<file path="src/rtl/nand3_vector_sequencer.sv">
// ---------------------------------------------------------------------------
// nand3_vector_sequencer
//
// Purpose:
//   Stimulus-and-check stage for a three-input NAND gate block. Sweeps the
//   vector {a,b,c} through 000..111 and holds each vector for HOLD_CYCLES+1
//   cycles. It samples the gate outputs d/e at the end of each hold window,
//   compares them to the expected NAND value, and counts the failing vectors.
//
// Configuration:
//   NAND3_SEQ_CHECK_EN - when defined, the compare logic, err_cnt and
//                        mismatch are built. When undefined, mismatch and
//                        err_cnt are tied to 0 and the block is a pure
//                        stimulus generator. Sweep timing is the same in
//                        both builds.
//
// Parameters:
//   HOLD_CYCLES - cycles each vector spends in DRIVE (1..255)
//   CNT_W       - width of the saturating error counter
//
// Ports:
//   clk       in   system clock, rising edge
//   rst_n     in   synchronous active-low reset
//   start     in   begin a sweep (only honoured in IDLE)
//   d_in      in   gate output d
//   e_in      in   gate output e
//   a, b, c   out  gate inputs (a = vector MSB, c = LSB)
//   busy      out  sweep in progress, including the DONE cycle
//   done      out  one-cycle end-of-sweep pulse
//   mismatch  out  one-cycle pulse after a failing sample
//   err_cnt   out  failing vectors in the current/last sweep (saturating)
// ---------------------------------------------------------------------------
module nand3_vector_sequencer #(
    parameter int HOLD_CYCLES = 4,
    parameter int CNT_W       = 4
) (
    input  logic             clk,
    input  logic             rst_n,
    input  logic             start,
    input  logic             d_in,
    input  logic             e_in,
    output logic             a,
    output logic             b,
    output logic             c,
    output logic             busy,
    output logic             done,
    output logic             mismatch,
    output logic [CNT_W-1:0] err_cnt
);

    typedef enum logic [1:0] {
        IDLE   = 2'd0,
        DRIVE  = 2'd1,
        SAMPLE = 2'd2,
        DONE   = 2'd3
    } state_t;

    // The hold counter is 8 bits wide, so the largest legal HOLD_CYCLES is 255.
    localparam logic [7:0] HOLD_LOAD = 8'(HOLD_CYCLES - 1);

    state_t     state;
    state_t     state_nxt;
    logic [2:0] vec;
    logic [2:0] vec_nxt;
    logic [7:0] hold_cnt;
    logic [7:0] hold_nxt;

    // Sweep accepted this cycle; also clears the error counter.
    logic       accept;

    // Next values for the registered outputs.
    logic [2:0] abc_nxt;
    logic       busy_nxt;
    logic       done_nxt;
    logic       samp_nxt;

    // Registered copy of "the vector now on a/b/c is in its last hold cycle".
    // The outputs lag the FSM by one register stage, so the gate result for
    // a vector is compared one edge after the FSM leaves SAMPLE. That edge
    // ends the last cycle in which the vector is visible on a/b/c.
    logic       samp_q;

    assign accept = (state == IDLE) && start;

    // ------------------------------------------------------------------
    // State register (with the sweep datapath it steers)
    // ------------------------------------------------------------------
    always_ff @(posedge clk) begin
        if (!rst_n) begin
            state    <= IDLE;
            vec      <= 3'd0;
            hold_cnt <= 8'd0;
        end else begin
            state    <= state_nxt;
            vec      <= vec_nxt;
            hold_cnt <= hold_nxt;
        end
    end

    // ------------------------------------------------------------------
    // Next-state logic
    // ------------------------------------------------------------------
    always_comb begin
        state_nxt = state;
        vec_nxt   = vec;
        hold_nxt  = hold_cnt;
        case (state)
            IDLE: begin
                if (start) begin
                    state_nxt = DRIVE;
                    vec_nxt   = 3'd0;
                    hold_nxt  = HOLD_LOAD;
                end
            end
            DRIVE: begin
                if (hold_cnt == 8'd0) begin
                    state_nxt = SAMPLE;
                end else begin
                    hold_nxt = hold_cnt - 8'd1;
                end
            end
            SAMPLE: begin
                if (vec == 3'd7) begin
                    state_nxt = DONE;
                end else begin
                    state_nxt = DRIVE;
                    vec_nxt   = vec + 3'd1;
                    hold_nxt  = HOLD_LOAD;
                end
            end
            DONE: begin
                state_nxt = IDLE;
            end
            default: begin
                state_nxt = IDLE;
            end
        endcase
    end

    // ------------------------------------------------------------------
    // Output logic (values captured by the output register below)
    // ------------------------------------------------------------------
    always_comb begin
        abc_nxt  = 3'd0;
        busy_nxt = 1'b0;
        done_nxt = 1'b0;
        samp_nxt = 1'b0;
        case (state)
            DRIVE: begin
                abc_nxt  = vec;
                busy_nxt = 1'b1;
            end
            SAMPLE: begin
                abc_nxt  = vec;
                busy_nxt = 1'b1;
                samp_nxt = 1'b1;
            end
            DONE: begin
                busy_nxt = 1'b1;
                done_nxt = 1'b1;
            end
            default: begin
                abc_nxt  = 3'd0;
            end
        endcase
    end

    always_ff @(posedge clk) begin
        if (!rst_n) begin
            a      <= 1'b0;
            b      <= 1'b0;
            c      <= 1'b0;
            busy   <= 1'b0;
            done   <= 1'b0;
            samp_q <= 1'b0;
        end else begin
            {a, b, c} <= abc_nxt;
            busy      <= busy_nxt;
            done      <= done_nxt;
            samp_q    <= samp_nxt;
        end
    end

    // ------------------------------------------------------------------
    // Result checker
    // ------------------------------------------------------------------
`ifdef NAND3_SEQ_CHECK_EN
    localparam logic [CNT_W-1:0] CNT_MAX = {CNT_W{1'b1}};

    logic expected;
    logic fail;

    // a/b/c are the vector the gate is currently evaluating.
    assign expected = ~(a & b & c);
    assign fail     = (d_in != expected) || (e_in != expected);

    always_ff @(posedge clk) begin
        if (!rst_n) begin
            mismatch <= 1'b0;
            err_cnt  <= '0;
        end else begin
            mismatch <= samp_q && fail;
            if (accept) begin
                err_cnt <= '0;
            end else if (samp_q && fail && (err_cnt != CNT_MAX)) begin
                err_cnt <= err_cnt + CNT_W'(1);
            end
        end
    end
`else
    // Stimulus-only build: the gate returns are not observed.
    logic unused_gate;
    assign unused_gate = ^{d_in, e_in, samp_q, accept};
    assign mismatch    = 1'b0;
    assign err_cnt     = '0;
`endif

endmodule

</file>
<file path="config.mk">
export PLATFORM = asap7
export DESIGN_NAME = nand3_vector_sequencer
export DESIGN_NICKNAME = d
export VERILOG_FILES = /design/src/rtl/nand3_vector_sequencer.sv
export SDC_FILE = /design/constraint.sdc
export NUM_CORES = 1
export LEC_CHECK = 0
export ABC_AREA = 1
export BUFFER_PORTS_ARGS = -buffer_cell BUFx4_ASAP7_75t_R
export CAP_MARGIN = 10
export CORE_ASPECT_RATIO = 0.7
export CORE_UTILIZATION = 30
export CORNER = TC
export CTS_CLUSTER_DIAMETER = 15
export DETAILED_ROUTE_END_ITERATION = 12
export GPL_TIMING_DRIVEN = 0
export PLACE_DENSITY_LB_ADDON = 0.08
export SYNTH_ARGS = -nofsm -noshare
export SYNTH_HDL_FRONTEND = slang
export SYNTH_SLANG_ARGS = --single-unit
</file>
<file path="constraint.sdc">
# times in ps, capacitances in fF
create_clock -name clk -period 270 [get_ports clk]
set_input_delay 40.5 -clock clk [delete_from_list [all_inputs] [get_ports clk]]
set_output_delay 40.5 -clock clk [all_outputs]
set_load 0.5 [all_outputs]
</file>
# After elaboration in Yosys (flattened, before gate mapping)
# Index checks and enable logic that the tools add are counted.
[classes] eq_ne=8 shift=0 order_cmp=0 add_sub_neg=2 n_mux=13 n_div=0 n_reduce_logical=10 multipliers=0 bitwise_logic=0
[ops] op="two-way mux 8 bit" n=3
[ops] op="one-hot mux 8 bit (3 select lines)" n=1
[ops] op="zero test 8 bit" n=1
[ops] op="inequality test 2 bit (second input constant)" n=4
[ops] op="one-hot mux 2 bit (4 select lines)" n=1
[ops] op="subtractor 8 x 1 -> 8 bit (second input constant)" n=1
[ops] op="two-way mux 2 bit" n=3
[ops] op="two-way mux 3 bit" n=2
[ops] op="one-hot mux 3 bit (2 select lines)" n=1
[ops] op="equality test 2 bit (second input constant)" n=2
[ops] op="AND reduction 2 bit" n=2
[ops] op="AND reduction 4 bit" n=1
[ops] op="adder 3 x 1 -> 3 bit (second input constant)" n=1
[ops] op="equality test 3 bit (second input constant)" n=1
[ops] op="AND reduction 3 bit" n=1
[ops] op="nonzero test 3 bit" n=1
[ops] op="OR reduction 3 bit" n=1
[ops] op="equality test 2 x 1 -> 1 bit (second input constant)" n=1
[ops] op="zero test 2 bit" n=1
[ops] op="two-way mux 1 bit" n=2
[ops] op="nonzero test 2 bit" n=1
[ops] op="OR reduction 2 bit" n=1
[word_totals] regBits=18 romBits=0 ram_bits=0 out_inout_bits=10 input_bits=5 n_memories=0 elab_cells=41 latch_bits=0

# Depth between registers and ports, before layout
[logic_depth] depth_word=3 depth_mapped=7 mapped_depth_nobuf=7

# Worst setup path before layout
# Ideal clock, no wire load.
[synth_path] path_type="reg2reg" startpoint="register hold_cnt[0]" endpoint="register hold_cnt[7]" synth_period_minus_slack_ps=228.1 path_stages_with_launch=8 required_ps=249.5 path_slack_ps=41.9 arrival_time_ps=207.6 setup_time_ps=20.5 path_buffers=0 cell_sequence="DFFHQNx1 NAND2x2 NOR2x2 NAND2x1 OAI21x1 NAND2x2 NOR2x1 NOR2x1"
[synth_between] elab_chain_cells=3
[synth_rtl] item="start, declared" line_no="65" text="logic [7:0] hold_cnt;"
[synth_rtl] item="start signal, assigned" line_no="96" text="hold_cnt <= hold_nxt;"
[synth_rtl] item="subtractor 8 x 1 -> 8 bit / zero test 8 bit (equally long branches)" line_no="119, 116"
[synth_rtl] item="two-way mux 8 bit / inequality test 2 bit (equally long branches)"
[synth_rtl] item="one-hot mux 8 bit (3 select lines) / AND reduction 4 bit (equally long branches)"
# Several ways; a longest one is shown, not always the timed one. The select of a mux whose other input is x is not followed.
# A chain may end at the register's enable or synchronous reset.

# Worst setup path in the final report
[layout_path] startpoint="register state[0]" endpoint="register hold_cnt[5]"
[layout_between] elab_chain_cells=3
[layout_rtl] item="start, declared" line_no="61" text="state_t state;"
[layout_rtl] item="start signal, assigned" line_no="94" text="state <= state_nxt;"
[layout_rtl] item="equality test 2 x 1 -> 1 bit (tied with other cells)" line_no="107" text="case (state)"
[layout_rtl] item="inequality test 2 bit (no source line) / nonzero test 3 bit (equally long branches)"
[layout_rtl] item="AND reduction 4 bit (no source line)"
# Several ways; a longest one is shown, not always the timed one.

==> flow_summary_export.csv <==
group,metric,value,unit
sta,layout_setup_ws,22.8,ps
synthesis,synth_top_flop_cell,"DFFHQNx1",
placed_design,place.gp.congestion,0.472,
pwr,peakVddDrop,0.00314,V
setup_path,cp-startpoint,"state[0]",
layout,nets,141,
sta,min_period,247,ps
pwr,p_per_area,15300,nW/um^2
job,drv_cap,0,
sta,tns,0,ps
die,ios,15,
sta,rsz0062_at_grt,"no",
synthesis,ys_types,20,
clock_tree,cts_buffers,3,
sta,drv_slew,0,
synthesis,yosys_warnings,1,
setup_path,crit_type,"flip-flop to flip-flop",
clock_tree,hold_buffers,0,
synthesis,syn_area_per_cell,0.122,um^2
routing,drc,0,
clock_tree,cts_resized,0,
synthesis,synth_top_cells_by_count,"19 x NOR2x1, 18 x DFFHQNx1, 15 x INVx1, 12 x NAND2x1, 11 x AOI21x1",
sta,setup_violations,0,
layout,syn2layout_area_growth,15.1,%
clock_tree,path_clk_slew,31,ps
global_routing,grt_max_degree,10,
clock_tree,htree_levels,1,
die,core,47.2,um^2
setup_path,r2r-start,"state[0]",
synthesis,syn-instance-count,121,
global_routing,grt_overflow,0,
synthesis,synth_area_leader_cell,"DFFHQNx1",
synthesis,ys_ff_latch,18,
routing,antenna_left,0,
sta,finalCritPeriodShare,0.915,
clock_tree,cts_tree,"built",
worst_hold_path,hp-start,"start",
die,die_area,81.7,um^2
die,die_w,10.4,um
setup_path,crit_fanout,8,
sta,slew_headroom,0.709,
clock_tree,clock_path_buffers,2,
layout,antenna_cells,0,
global_routing,grtUsageTotal,0.0374,
clock_tree,root_buffer,"BUFx2",
routing,vias_per_cell,5.11,
die,rows,21,
die,die_h,7.87,um
routing,vias,900,
worst_hold_path,hold-path-endpoint,"state[0]",
sta,hold_viol,0,
synthesis,synthTopCellsByArea,"DFFHQNx1 36%, NOR2x1 11%, AOI21x1 8.7%",
synthesis,synthMostInstantiatedCell,"NOR2x1",
routing,dr.pass1.iters,2,
synthesis,synth_top_area_frac,0.356,
setup_path,crit_required,301,ps
sta,max_freq,4.05,GHz
sta,holdWs,26.9,ps
setup_path,ff2ff_setup_slack,23,ps
routing,drt-initial-drc-count,20,
routing,routedWlPerCell,1.34,um
routing,wirelength,236,um
setup_path,reg2regPathDepth,7,
clock_tree,postCtsSetupRepairBufs,0,
setup_path,critPathLaunchType,"flip-flop",
global_routing,first_global_vias,801,
layout,drive_gt1_frac,0.246,
synthesis,synth_area,14.8,um^2
setup_path,worstPathArrival,278,ps
clock_tree,clk_latency,45,ps
worst_hold_path,hold_depth,3,
pwr,cellLeakagePower,13.2,nW
placed_design,io_buffers,6,
setup_path,crit_path_end_kind,"flip-flop",
placed_design,pre_cts_slack,25.0,ps
run_status,status,"complete, no violations",
sta,clock_skew,3.26,ps
placed_design,dp_hpwl,189,um
global_routing,grt_pass1_wl,372,um
synthesis,ys_seq_area_frac,0.356,
sta,tightest_slew,93.1,ps
worst_hold_path,hold_class,"input pin to flip-flop",
setup_path,reg2reg_to,"hold_cnt[5]",
synthesis,synthArstFlopShare,0,
die,initial_core_util,0.313,
clock_tree,clock-sinks,18,
==> where the power goes <==
part / total [mW] / internal (mW) / switching, mW
logic: 0.113 / 0.0400 / 0.0730
clock network: 0.0358 / 0.0116 / 0.0241
registers: 0.112 / 0.0968 / 0.0150
total: 0.261 / 0.149 / 0.112
==> through the flow <==
stage / util / total power [mW] / instance area (um^2) / instances
6_report: 0.360 / 0.261 / 17.0 / 176
5_1_grt: 0.360 / 0.270 / 17.0 / 176
4_1_cts: 0.360 / 0.263 / 17.0 / 176
3_5_place_dp: 0.356 / 0.229 / 16.8 / 173
3_3_place_gp: 0.356 / 0.229 / 16.8 / 173
2_1_floorplan: - / 0.217 / 14.9 / 125
==> worst max-delay path by stage <==
stage,end,cells after the start
after global placement,hold_cnt[2],7
final,hold_cnt[5],7
after detailed placement,hold_cnt[2],7
after CTS,hold_cnt[5],7
after global routing,hold_cnt[5],7
after floorplan,hold_cnt[7],7
==> critical path: stages, from the launching register on <==
cell and delay, ps:
DFFHQNx1 78, INVx3 20, NOR2x2 16, INVx2 17
OAI21x1 15, AOI21x1 50, NAND2x1 20, AOI21x1 14
==> per-layer routing <==
| metal | vias to the layer above | global-route usage | wire length (um) |
|---|---|---|---|
| M3 | 30 | 0.0635 | 96 |
| M2 | 468 | 0.0921 | 117 |
| M1 | 397 | - | - |
| M5 | 0 | 0.00548 | 3 |
| M6 | 0 | 0 | 0 |
| M7 | - | 0 | 0 |
| M4 | 5 | 0.0221 | 18 |
==> cells in the final DEF (no fill, tap or decap), drive strengths merged <==
| cell | Yosys | layout |
|---|---|---|
| NAND3 | 2 | 2 |
| AOI211 | 2 | 2 |
| OR2 | 1 | 1 |
| INV | 19 | 19 |
| BUF | 6 | 15 |
| OAI21 | 9 | 9 |
| TIELO | 1 | 5 |
| AND3 | 6 | 6 |
| OA21 | 4 | 4 |
| AOI21 | 11 | 11 |
| DFFHQN | 18 | 18 |
| NAND2 | 15 | 15 |
| NOR2 | 21 | 21 |
| AND2 | 3 | 3 |
| AO21 | 3 | 3 |
==> state kept, by name, summed over array words and instances, names as in the netlist <==
name,cells
vec,3
a,1
hold_cnt,8
done,1
c,1
busy,1
b,1
state,2
==> cell families after synthesis <==
logic type | synth area share
AOI/OAI and AO/OA | 0.227
buffers and inverters | 0.0909
DFF | 0.356
other | 0.00296
and+or+nand+nor | 0.323
==> cell type report <==
cell class	instances	area (um^2)
Fill cell	247	30.2
Multi-Input combinational cell	77	8.12
Sequential cell	18	5.25
Tap cell	42	1.22
Inverter	19	0.904
Timing Repair Buffer	6	0.612
Buffer	6	0.437
Clock buffer	3	0.219
Tie cell	5	0.219
(Power assumes the default switching activity.)
